### src/rtl/accel_sample_filter.sv
// Decimating moving-average filter with output dead-zone for 9-bit accelerometer X/Y samples.
// Two-stage pipeline: capture into the ring buffer on the tick edge, then publish outputs one edge later.
module accel_sample_filter #(
    parameter int DATA_W     = 9,
    parameter int AVG_LOG2   = 3,
    parameter int SAMPLE_DIV = 50000,
    parameter int DEADZONE   = 2,
    parameter int RESET_VAL  = 256
) (
    input  logic              clock,
    input  logic              anti_reset,
    input  logic              enable,
    input  logic [DATA_W-1:0] accel_x_in,
    input  logic [DATA_W-1:0] accel_y_in,
    output logic [31:0]       filt_x_out,
    output logic [31:0]       filt_y_out,
    output logic              sample_valid,
    output logic              buffer_full
);

    localparam int DEPTH  = 1 << AVG_LOG2;
    localparam int SUM_W  = DATA_W + AVG_LOG2;
    localparam int CNT_W  = (SAMPLE_DIV > 1) ? $clog2(SAMPLE_DIV) : 1;
    localparam int FILL_W = AVG_LOG2 + 1;

    localparam logic [CNT_W-1:0]  CNT_LAST = CNT_W'(SAMPLE_DIV - 1);
    localparam logic [FILL_W-1:0] FILL_MAX = FILL_W'(DEPTH);
    localparam logic [DATA_W-1:0] OUT_RST  = DATA_W'(RESET_VAL);
    localparam logic [DATA_W:0]   DZ_LIM   = (DATA_W + 1)'(DEADZONE);

    typedef enum logic {
        S_FILL,
        S_RUN
    } state_t;

    state_t              state_q, state_d;
    logic [CNT_W-1:0]    cnt_q, cnt_d;
    logic [AVG_LOG2-1:0] wr_ptr_q, wr_ptr_d;
    logic [FILL_W-1:0]   fill_q, fill_d;
    logic [SUM_W-1:0]    sum_x_q, sum_x_d;
    logic [SUM_W-1:0]    sum_y_q, sum_y_d;
    logic [DATA_W-1:0]   buf_x_q [DEPTH];
    logic [DATA_W-1:0]   buf_x_d [DEPTH];
    logic [DATA_W-1:0]   buf_y_q [DEPTH];
    logic [DATA_W-1:0]   buf_y_d [DEPTH];
    logic [DATA_W-1:0]   raw_x_q, raw_x_d;
    logic [DATA_W-1:0]   raw_y_q, raw_y_d;
    logic [DATA_W-1:0]   out_x_q, out_x_d;
    logic [DATA_W-1:0]   out_y_q, out_y_d;
    logic                stage1_q, stage1_d;
    logic                valid_q, valid_d;
    logic                tick;

    // Returns the new average only when it has moved more than the dead-zone away from the held value.
    function automatic logic [DATA_W-1:0] dead_zone(input logic [SUM_W-1:0]  sum,
                                                     input logic [DATA_W-1:0] held);
        logic [DATA_W-1:0] avg;
        logic [DATA_W:0]   diff;
        avg  = sum[SUM_W-1:AVG_LOG2];
        diff = (avg >= held) ? ({1'b0, avg} - {1'b0, held})
                             : ({1'b0, held} - {1'b0, avg});
        return (diff > DZ_LIM) ? avg : held;
    endfunction

    assign tick = enable && (cnt_q == CNT_LAST);

    always_comb begin
        state_d  = state_q;
        cnt_d    = cnt_q;
        wr_ptr_d = wr_ptr_q;
        fill_d   = fill_q;
        sum_x_d  = sum_x_q;
        sum_y_d  = sum_y_q;
        buf_x_d  = buf_x_q;
        buf_y_d  = buf_y_q;
        raw_x_d  = raw_x_q;
        raw_y_d  = raw_y_q;
        out_x_d  = out_x_q;
        out_y_d  = out_y_q;
        stage1_d = 1'b0;
        valid_d  = 1'b0;

        if (!enable) begin
            // Disabled: flush the window and drop any sample in flight; outputs keep their value.
            state_d  = S_FILL;
            cnt_d    = '0;
            wr_ptr_d = '0;
            fill_d   = '0;
            sum_x_d  = '0;
            sum_y_d  = '0;
            for (int i = 0; i < DEPTH; i++) begin
                buf_x_d[i] = '0;
                buf_y_d[i] = '0;
            end
        end else begin
            cnt_d = tick ? '0 : cnt_q + 1'b1;

            if (tick) begin
                buf_x_d[wr_ptr_q] = accel_x_in;
                buf_y_d[wr_ptr_q] = accel_y_in;
                sum_x_d  = sum_x_q - SUM_W'(buf_x_q[wr_ptr_q]) + SUM_W'(accel_x_in);
                sum_y_d  = sum_y_q - SUM_W'(buf_y_q[wr_ptr_q]) + SUM_W'(accel_y_in);
                wr_ptr_d = wr_ptr_q + 1'b1;
                raw_x_d  = accel_x_in;
                raw_y_d  = accel_y_in;
                stage1_d = 1'b1;
                if (fill_q < FILL_MAX) begin
                    fill_d = fill_q + 1'b1;
                end
                if (fill_d == FILL_MAX) begin
                    state_d = S_RUN;
                end
            end

            if (stage1_q) begin
                valid_d = 1'b1;
                if (state_q == S_FILL) begin
                    out_x_d = raw_x_q;
                    out_y_d = raw_y_q;
                end else begin
                    out_x_d = dead_zone(sum_x_q, out_x_q);
                    out_y_d = dead_zone(sum_y_q, out_y_q);
                end
            end
        end
    end

    always_ff @(posedge clock or negedge anti_reset) begin
        if (!anti_reset) begin
            state_q  <= S_FILL;
            cnt_q    <= '0;
            wr_ptr_q <= '0;
            fill_q   <= '0;
            sum_x_q  <= '0;
            sum_y_q  <= '0;
            for (int i = 0; i < DEPTH; i++) begin
                buf_x_q[i] <= '0;
                buf_y_q[i] <= '0;
            end
            raw_x_q  <= '0;
            raw_y_q  <= '0;
            out_x_q  <= OUT_RST;
            out_y_q  <= OUT_RST;
            stage1_q <= 1'b0;
            valid_q  <= 1'b0;
        end else begin
            state_q  <= state_d;
            cnt_q    <= cnt_d;
            wr_ptr_q <= wr_ptr_d;
            fill_q   <= fill_d;
            sum_x_q  <= sum_x_d;
            sum_y_q  <= sum_y_d;
            buf_x_q  <= buf_x_d;
            buf_y_q  <= buf_y_d;
            raw_x_q  <= raw_x_d;
            raw_y_q  <= raw_y_d;
            out_x_q  <= out_x_d;
            out_y_q  <= out_y_d;
            stage1_q <= stage1_d;
            valid_q  <= valid_d;
        end
    end

    assign filt_x_out   = 32'(out_x_q);
    assign filt_y_out   = 32'(out_y_q);
    assign sample_valid = valid_q;
    assign buffer_full  = (state_q == S_RUN);

endmodule
### config.mk
export PLATFORM = ihp-sg13g2
export DESIGN_NAME = accel_sample_filter
export DESIGN_NICKNAME = d
export VERILOG_FILES = /design/src/rtl/accel_sample_filter.sv
export SDC_FILE = /design/constraint.sdc
export NUM_CORES = 1
export LEC_CHECK = 0
export BUFFER_PORTS_ARGS = -buffer_cell sg13g2_buf_2
export CAP_MARGIN = 5
export CORE_ASPECT_RATIO = 0.7
export CORE_MARGIN = 20
export CORE_UTILIZATION = 66
export CTS_CLUSTER_DIAMETER = 150
export DETAILED_ROUTE_END_ITERATION = 6
export GPL_TIMING_DRIVEN = 0
export HOLD_SLACK_MARGIN = 0.1
export MAX_ROUTING_LAYER = Metal4
export PLACE_DENSITY = 0.95
export SYNTH_ARGS = -nofsm -noshare
export SYNTH_HDL_FRONTEND = slang
export SYNTH_SLANG_ARGS = --single-unit
### constraint.sdc
create_clock -name clock -period 5 [get_ports clock]
set_input_delay 0.25 -clock clock [delete_from_list [all_inputs] [get_ports clock]]
set_output_delay 0.25 -clock clock [all_outputs]
set_load 0.05 [all_outputs]
==> impl_results.md, run 1 <==
- Status: finished clean
- Final setup fails: 0
- Routability cong.: roughly 0.61
- Mapped Avg Cell Area: around 16 µm²
- Vias in the first global route: around 14,000
- Final WL: 70,590 µm
- Share of cells above drive strength 1: 0.06407
- Metal2 usage: 0.3744
- Post-synthesis instance total: 1,705
- Hold Startpoint: accel_y_in[8]
- Clock slew at reported path FFs: approximately 30 ps
- Fin worst setup slack: 767.5 ps
- Antenna viol nets, final: 0
- Clock Skew: 10.46 ps
- Worst skew pair latency: approximately 300 ps
- Clock root cell: buf_8
- Number of synthesized register bits: 230
- GR Metal4 Demand/Resource: 0.01254
- Via density: about 7.4
- Final Hold Viols: 0
- Critical Path RT: 5170 ps
- Highest Clock Rate: 0.2363 GHz
- Core area: around 40,000 µm²
- Max-fanout violation count: 0
- TAP cells: 0
- Initial Util: 0.6795
- Critical path data arrival time: about 4400 ps
- Worst r2r dst: sum_x_q[9]$_DFFE_PN0P_
- Mapped cell area: 27,500 µm²
- DRC Markers: 0
- Hold EP: raw_y_q[8]$_DFFE_PN0P_
- Worst Tran Pin Value: 409.9 ps
- Diode count: 0
- Largest net degree at the start of global routing: 9
- Crit-path max FO: 8
- Clock Tree Buf Depth: 3
- Initial detailed-routing violation count: ~1,500
- Metal3 Use GR: 0.2365
- Worst Setup Start Kind: flop
- First-pass GRT wire length: between 100,000 and 150,000 µm
- CTS buffer count: 38
- Min-Delay Path Class: in -> reg
- Post-CTS setup buffers: 0
- DRT Pass-1 Iters: 5
- Die height: 210.8 µm
- Max VDD drop: about 0.0038 V
- Tcrit/Tclk final: 0.8465
- Die area: roughly 60,000 µm²
- Hold Path Cell Cnt: 3
- R2R setup slack: ~770 ps
- Post-CTS Hold Buffers: 0
- Setup TNS Final: 0 ps
- Register area share after synthesis: 0.4097
- Yosys cell types: 38
- Final #Nets: just under 2,000
- R2R Path Start: wr_ptr_q[2]$_DFFE_PN0P_
- Placed instance area: between 20,000 and 30,000 µm²
- Final Core Density: 0.7586
- Crit end category: flop
- Total grt overflow: 0
- Period minus WS final: between 4000 and 5000 ps
- Reg2reg path depth: 21
- Crit. Startpoint: wr_ptr_q[2]$_DFFE_PN0P_
- Die Span X: between 200 and 300 µm
- Via count: about 14,000
- Setup WS pre-CTS: about 1100 ps
- Synthesis-to-layout area growth: 11.64%
- Gr busiest metal: Metal2
- H-tree lvl count: 3
- PD cells: between 100 and 150 nW/µm²
- Slew margin rel.: 0.8365
- Post-route cell area: just over 30,000 µm²
- Global-route usage over all layers: 0.2102
- Synth Flop Type: dfrbpq_1
- Setup Crit Path Kind: reg -> reg
- Site row count: 44
- Fin. max-slew vios: 0
- CTS tree: done
- Port bufs: 28
- Post-CTS sizing: 0
- Max cap viols: 0
- Initial antenna violation count: 0
- WL/cell: roughly 36 µm
- Num Clock Sinks: 230
- Hpwl dp: 51,620 µm
- P_leak: roughly 0.85 µW
- RSZ-0062 raised after global routing: no
- Yosys warning total: 1
- # IOs: 87
## cells by family (layout without fill, tap and decap cells)
family / after synthesis / after routing / share of synthesized area
AOI/OAI and AO/OA: 259 / 259 / 0.09675
DFF: 230 / 230 / 0.4097
other: 1 / 46 / 0.0002639
muxes: 236 / 236 / 0.1651
xor gates and xnor gates: 87 / 87 / 0.04592
buffers and inverters: 278 / 479 / 0.08603
and+or+nand+nor: 614 / 614 / 0.1962
## critical path: stages, from the launching register on
cell      delay, ps
dfrbpq_1        230
buf_16          110
buf_16           70
buf_1           250
buf_16          150
buf_1           250
buf_8           160
buf_1           250
buf_2           170
buf_1           260
mux2_1          230
a22oi_1          90
a21oi_1         100
a21oi_1         340
xnor2_1         300
o21ai_1         150
a221oi_1        180
nand3_1         170
buf_2           140
o21ai_1         200
mux2_1          220
a22oi_1          80
## sequential cells by signal, summed over array words and instances, names as in the netlist
register / cells
sample_valid: 1
raw_y_q: 9
raw_x_q: 9
sum_y_q: 12
out_y_q: 9
buf_y_q: 72
cnt_q: 16
wr_ptr_q: 3
buffer_full: 1
out_x_q: 9
sum_x_q: 12
stage1_q: 1
fill_q: 4
buf_x_q: 72
## final cells by class
cell class	count	area, µm²
tie cells	46	333.8
flip-flops and latches	230	11270
plain buffers	226	2077
fillers	1554	9771
inverters	52	288.5
repair buffers	159	1205
clock buffers	41	1664
multi-input cells	1196	13860
clock inverters	1	7.258
## Yosys cell counts, types with 37 or more instances
cell      number  share of area
mux2_1       223           0.15
o21ai_1      108          0.036
nor2_1        89          0.023
nand2_1      124          0.033
nor3_1        37          0.012
a21oi_1       67          0.022
nand3_1       42          0.014
dfrbpq_1     230           0.41
and2_1       188          0.062
buf_1        184          0.049
inv_1         49         0.0097
xnor2_1       64          0.034
## where the power goes
group / switching, µW / internal (µW)
combinational: 169 / 63.5
sequential: 1.37 / 2490
clock: 597 / 1060
total: 767 / 3620
## worst max path at each step
stage,slack [ps],end,cells after the start
3_3_place_gp,1720,cnt_q[7]$_DFF_PN0_,1
5_1_grt,630,sum_x_q[9]$_DFFE_PN0P_,21
4_1_cts,920,sum_x_q[9]$_DFFE_PN0P_,21
2_1_floorplan,2510,out_x_q[2]$_DFFE_PN0P_,19
3_5_place_dp,1060,sum_x_q[9]$_DFFE_PN0P_,21
6_report,770,sum_x_q[9]$_DFFE_PN0P_,21
## metrics by stage
stage / total power (µW) / hold WS, ps / cells
6_report: 4386 / 268.7 / 1951
2_1_floorplan: 2655 / 262.1 / 1750
3_5_place_dp: 2732 / 276.0 / 1909
5_1_grt: 4442 / 240.4 / 1951
4_1_cts: 4351 / 240.1 / 1951
3_3_place_gp: 2723 / 274.3 / 1778
## placed cells by master (no fill, tap or decap), drive strengths merged, types with 9 or more instances in the layout
cell type,count
a221oi,30
nand4,19
nor4,9
tielo,46
mux2,223
nor2,92
a21o,26
nand3b,14
and2,188
buf,426
nand3,42
o21ai,108
nand2,126
xnor2,64
a21oi,68
xor2,23
mux4,13
a22oi,27
nand2b,33
or2,15
nor2b,23
nor3,39
dfrbpq,230
inv,53
## per-layer routing
metal,up-vias,wire (µm)
Metal5,-,0
Metal4,0,7587
Metal3,1239,30810
Metal2,6790,32190
Metal1,6370,-
(Power assumes the default switching activity.)
==> run 2: changes to the inputs <==
Settings changed: CORE_UTILIZATION 66 to 62, PLACE_DENSITY 0.95 to 0.91.
Clock period 5 ns to 4.3 ns, I/O delays scaled along.
==> run 2 against run 1 <==
- clock power grew 14%
- critical path depth is the same
- register-to-register slack lost 490 ps
- non-clock buffer count grew 4
- worst setup slack lost 490 ps
- first-iteration DRC count shrank 23%
- highest routed layer unchanged
==> impl_results.md, run 2 (synthesis results as in run 1) <==
- Antenna viol nets, final: 0
- Status: finished clean
- Clock Tree Buf Depth: 3
- Hpwl dp: approximately 50,000 µm
- Initial antenna violation count: 0
- Synthesis-to-layout area growth: 11.75%
- Routability cong.: about 0.60
- Port bufs: 28
- Clock root cell: buf_8
- Clock Skew: 8.686 ps
- Global-route usage over all layers: 0.1901
- Site row count: between 40 and 50
- Crit-path max FO: 8
- Worst Tran Pin Value: roughly 370 ps
- Crit end category: flop
- Final setup fails: 0
- Share of cells above drive strength 1: 0.06394
- Die area: 63,080 µm²
- Via count: 13,710
- Final Hold Viols: 0
- Setup TNS Final: 0 ps
- Critical path data arrival time: roughly 4200 ps
- Crit path largest cell delay: between 300 and 400 ps
- Final #Nets: roughly 2,000
- DRC Markers: 0
- Max cap viols: 0
- Post-CTS Hold Buffers: 0
- # IOs: 87
- Highest Clock Rate: roughly 0.25 GHz
- PD cells: 164.8 nW/µm²
- Die Span X: around 290 µm
- Total Power: slightly above 5000 µW
- Final WL: between 60,000 and 70,000 µm
- Post-CTS setup buffers: 0
- Setup WS pre-CTS: 420.5 ps
- CTS tree: done
- Setup Crit Path Kind: reg -> reg
- Via density: roughly 7.0
- Filler cell count: roughly 1,800
- Commonest cells after routing, fill and taps aside: buf_1 (319), dfrbpq_1 (230), mux2_1 (223), and2_1 (188), nand2_1 (124)
- Max-fanout violation count: 0
- Initial Util: 0.6428
- Largest net degree at the start of global routing: 9
- WL/cell: 34.67 µm
- Initial detailed-routing violation count: about 1,200
- Fin worst setup slack: 276.4 ps
- Most common cell after layout, fill and taps aside: buf_1
- RSZ-0062 raised after global routing: no
- TAP cells: 0
- Tcrit/Tclk final: 0.9357
- DRT Pass-1 Iters: 5
- Diode count: 0
- CTS buffer count: 38
- Critical path's slowest cell: a21oi_1
- Die height: about 220 µm
- Post-CTS sizing: 0
- Critical Path RT: 4460 ps
- Worst skew pair latency: just under 300 ps
- CP dominant cell by count: buf_1
- Max VDD drop: 0.003109 V
- Period minus WS final: 4024 ps
- H-tree lvl count: 3
- Min-Delay Path Class: in -> reg
- Core area: about 43,000 µm²
- Num Clock Sinks: 230
- Worst-path cell chain: buf_16 -> buf_16 -> buf_1 -> buf_16 -> buf_1 -> buf_8 -> buf_1 -> buf_2 -> buf_1 -> mux2_1 -> a22oi_1 -> a21oi_1 -> a21oi_1 -> xnor2_1 -> nor4_1 -> a221oi_1 -> nand3_1 -> buf_2 -> o21ai_1 -> mux2_1 -> a22oi_1
- Total grt overflow: 0
- Fin. max-slew vios: 0
- Slew margin rel.: 0.8509
- Vias in the first global route: 13,536
- Clock slew at reported path FFs: roughly 30 ps
- First-pass GRT wire length: 102,200 µm
- Top flop regs: buf_x_q (72), buf_y_q (72), cnt_q (16)
- P_leak: 0.9833 µW
- Final Core Density: 0.7184
- Worst Setup Start Kind: flop
==> run 2: cell count changes in the layout (fill, tap and decap cells not counted), sizes merged <==
cell  change
buf       +4
==> run 2: critical path: cells and delay by family, from the launching register on <==
family	cells	cell delay, ps
XOR/XNOR	1	280
multiplexers	2	430
AND/OR/NAND/NOR	2	240
flip-flops	1	210
AO/OA/AOI/OAI	6	950
buffers and inverters	10	1780
==> run 2: area by class of cell <==
type,count,area [µm²],area share
inverter,52,288.5,0.009387
timing repair buffer,163,1234,0.04014
sequential,230,11270,0.3666
clock inverter,1,7.258,0.0002361
tie,46,333.8,0.01086
clock buffer,41,1664,0.05414
multi-input combinational,1196,13860,0.4510
buffer,226,2077,0.06760
==> run 2: final timing paths <==
kind	cells after the start	end	from	slack (ps)
setup / recovery	21	sum_x_q[9]$_DFFE_PN0P_	wr_ptr_q[2]$_DFFE_PN0P_	280
min in group asynchronous	3	sum_y_q[11]$_DFFE_PN0P_	anti_reset	530
hold reg to reg	2	raw_y_q[1]$_DFFE_PN0P_	raw_y_q[1]$_DFFE_PN0P_	300
max in group asynchronous	7	buf_y_q[6]$_DFFE_PN0P_	anti_reset	2950
hold / removal	3	buf_x_q[20]$_DFFE_PN0P_	accel_x_in[2]	230
setup reg to reg	21	sum_x_q[9]$_DFFE_PN0P_	wr_ptr_q[2]$_DFFE_PN0P_	280
==> run 2: report_power, final <==
group          switching (µW)  total, µW  internal (µW)
combinational             196        270           74.3
sequential               1.65       2900           2900
clock                     659       1890           1230
total                     856       5060           4210
==> run 2: per-stage QoR <==
| stage | instances | cell area [µm²] | hold slack [ps] |
|---|---|---|---|
| 6_report | 1955 | 30730 | 231.6 |
| 5_1_grt | 1955 | 30730 | 228.4 |
| 4_1_cts | 1955 | 30730 | 212.9 |
| 3_5_place_dp | 1913 | 29060 | 281.3 |
| 3_3_place_gp | 1778 | 28080 | 273.0 |
| 2_1_floorplan | 1750 | 27830 | 262.1 |
==> run 2: metal layers <==
layer / vias to the layer above / wire [µm] / share of wire / GRT usage
Metal2: 6414 / 30890 / 0.46 / 0.3234
Metal4: 0 / 6117 / 0.090 / 0.01405
Metal5: - / 0 / 0 / -
Metal3: 909 / 30780 / 0.45 / 0.2240
Metal1: 6387 / - / - / -
==> run 3: changes to the inputs <==
Settings changed: ABC_AREA from default to 1, CORE_UTILIZATION 62 to 61.
==> run 3 against run 2 <==
- synthesized cell count down 4.6%
- non-clock buffer count shrank 115
- critical path depth grew 1
- total power down 1.7%
- critical endpoint is now out_y_q[6]$_DFFE_PN0P_
- wire length shrank 14%
- global-route usage is 0.48 points lower
- clock-buffer cell count unchanged
- sequential share of layout area increased by 6.3 points
- via count fell by 8.1%
- first-iteration DRC count shrank 12%
- clock skew up 4.7 ps
- die area down 13%
==> impl_results.md, run 3 <==
- Status: finished clean
- Clock root cell: buf_8
- Top cells by area, synth: dfrbpq_1 (49%), nand2_1 (11%), o21ai_1 (10%)
- Final hold slack: 121.6 ps
- Via count: 12,596
- Synthesis-to-layout area growth: 13.73%
- Initial antenna violation count: 0
- # IOs: between 80 and 90
- Comb pwr share: 0.045
- CTS tree: done
- Yosys warning total: 1
- Clock Tree Buf Depth: 3
- Hpwl dp: ~44,000 µm
- Post-route cell area: between 20,000 and 30,000 µm²
- RSZ-0062 raised after global routing: no
- PD cells: 189.9 nW/µm²
- Most common cell after layout, fill and taps aside: nand2_1
- Worst-path cell chain: buf_1 -> nor2_1 -> o21ai_1 -> a21o_1 -> a22oi_1 -> nor2_1 -> nor3_1 -> nand2_1 -> nand2b_1 -> buf_2 -> buf_1 -> mux2_1 -> a21oi_1 -> nand2_1 -> nor4_1 -> nand4_1 -> and2_1 -> buf_4 -> buf_1 -> buf_4 -> buf_1 -> o21ai_1
- Crit-path max FO: 8
- Synth Flop Type: dfrbpq_1
- Final WL: approximately 58,000 µm
- Die height: roughly 200 µm
- Critical Path RT: around 4500 ps
- Setup Crit Path Kind: reg -> reg
- Final Hold Viols: 0
- Worst skew pair latency: approximately 300 ps
- H-tree lvl count: 3
- Clk pwr share: 0.382
- Critical path data arrival time: between 3000 and 4000 ps
- Yosys cell types: 36
- Top flop regs: buf_x_q (72), buf_y_q (72), cnt_q (16)
- Highest Clock Rate: 0.3091 GHz
- Net switching power: roughly 840 µW
- Post-Layout Cell Count: 1,865
- Setup TNS Final: 0 ps
- Crit path largest cell delay: ~230 ps
- Worst Setup Start Kind: flop
- Vias in the first global route: approximately 12,000
- Sequential group share of total power: 0.573
- Antenna viol nets, final: 0
- Worst Tran Pin Value: around 470 ps
- P_leak: 0.8418 µW
- Net Sw Frac: 0.1691
- Routability cong.: around 0.60
- WL/cell: about 31 µm
- Die area: roughly 55,000 µm²
- Initial detailed-routing violation count: just over 1,000
- Via density: between 6 and 7
- First-pass GRT wire length: just under 90,000 µm
- Max cap viols: 0
- Initial Util: 0.6263
- Clock slew at reported path FFs: ~30 ps
- CP dominant cell by count: buf_1
- Period minus WS final: 3235 ps
- Placed instance area: about 25,000 µm²
- Final #Nets: around 1,900
- Global-route usage over all layers: 0.1853
- Final setup fails: 0
- Placed Cells: 1,823
- Commonest cells after routing, fill and taps aside: nand2_1 (339), o21ai_1 (254), dfrbpq_1 (230), buf_1 (219), inv_1 (147)
- Die Span X: 272.4 µm
- Number of synthesized register bits: 230
- Num Clock Sinks: 230
- Port bufs: 39
- Site row count: 42
- CP bufs+invs: 7
- Share of cells above drive strength 1: 0.08311
- Register area share after synthesis: 0.4888
- Post-CTS sizing: 0
- Crit end category: flop
- TAP cells: 0
- Mapped cell area: 23,050 µm²
- Top-count cell post-synth: nand2_1
- Critical path's slowest cell: nand4_1
- DRT Pass-1 Iters: 5
- Clock Skew: 13.38 ps
- Total grt overflow: 0
- Internal Pwr Total: roughly 4100 µW
- Post-synthesis instance total: 1,627
- Post-synth top cells: nand2_1 (339), o21ai_1 (254), dfrbpq_1 (230), inv_1 (147), nor2_1 (143)
- Post-CTS setup buffers: 0
- Tcrit/Tclk final: 0.7524
- Post-synth top area cell: dfrbpq_1
- Total Power: 4979 µW
- Max VDD drop: approximately 0.0036 V
- Fin. max-slew vios: 0
- Max-fanout violation count: 0
- Diode count: 0
- Post-CTS Hold Buffers: 0
- Slew margin rel.: 0.8128
- Mapped Avg Cell Area: approximately 14 µm²
- Min-Delay Path Class: in -> reg
- Core area: around 37,000 µm²
- Synth top area share: 0.4888
- Crit path max-delay family: simple AND/OR/NAND/NOR gates
- Largest net degree at the start of global routing: 9
- CTS buffer count: 38
- DRC Markers: 0
-- run 3: worst paths after layout --
path                                        start                      end  slack, ps  depth (start not counted)
max                        sum_y_q[4]$_DFFE_PN0P_   out_y_q[6]$_DFFE_PN0P_       1060                         22
min                                 accel_x_in[5]   raw_x_q[5]$_DFFE_PN0P_        120                          3
max reg2reg                sum_y_q[4]$_DFFE_PN0P_   out_y_q[6]$_DFFE_PN0P_       1060                         22
min reg2reg                    cnt_q[0]$_DFF_PN0_       cnt_q[0]$_DFF_PN0_        280                          1
max in group asynchronous              anti_reset  buf_x_q[59]$_DFFE_PN0P_       2960                          6
min in group asynchronous              anti_reset       cnt_q[6]$_DFF_PN0_        580                          3
-- run 3: power groups by stage --
stage / logic [µW] / clock network [µW] / registers (µW)
floorplan: 127 / 0 / 2880
global placement: 189 / 0 / 2890
detailed placement: 212 / 0 / 2880
CTS: 215 / 1880 / 2850
global route: 239 / 1960 / 2850
finish: 225 / 1900 / 2850
-- run 3: layout make-up --
cell class                 count  area [µm²]
sequential                   230       11270
inverter                     153       865.5
tie                           46       333.8
clock buffer                  41        1664
fill                        1611       10590
clock inverter                 1       7.258
buffer                       123        1063
multi-input combinational   1120        9850
timing repair buffer         151        1167
-- run 3: kinds of logic after synthesis --
kind of cell / synth area share
and+or+nand+nor: 0.2373
AOI/OAI and AO/OA: 0.1655
buffers and inverters: 0.08367
DFF: 0.4888
xor gates and xnor gates: 0.02204
muxes: 0.002361
other: 0.0003148
-- run 3: stage by stage --
stage	setup slack (ps)	utilization
after global routing	838.9	0.7123
final	1065	0.7123
after floorplan	2087	-
after detailed placement	1212	0.6669
after global placement	1090	0.6448
after CTS	1141	0.7123
-- run 3: tightest hold or removal path, stage by stage --
cell,delay (ps)
buf_2,70
nor2_1,60
a21oi_1,40
-- run 3: metal layers --
metal   GRT usage  wire [µm]  up-vias
Metal3     0.2323      27500      817
Metal1          -          -     5909
Metal2     0.3046      25640     5870
Metal4   0.007493       4865        0
Metal5          -          0        -
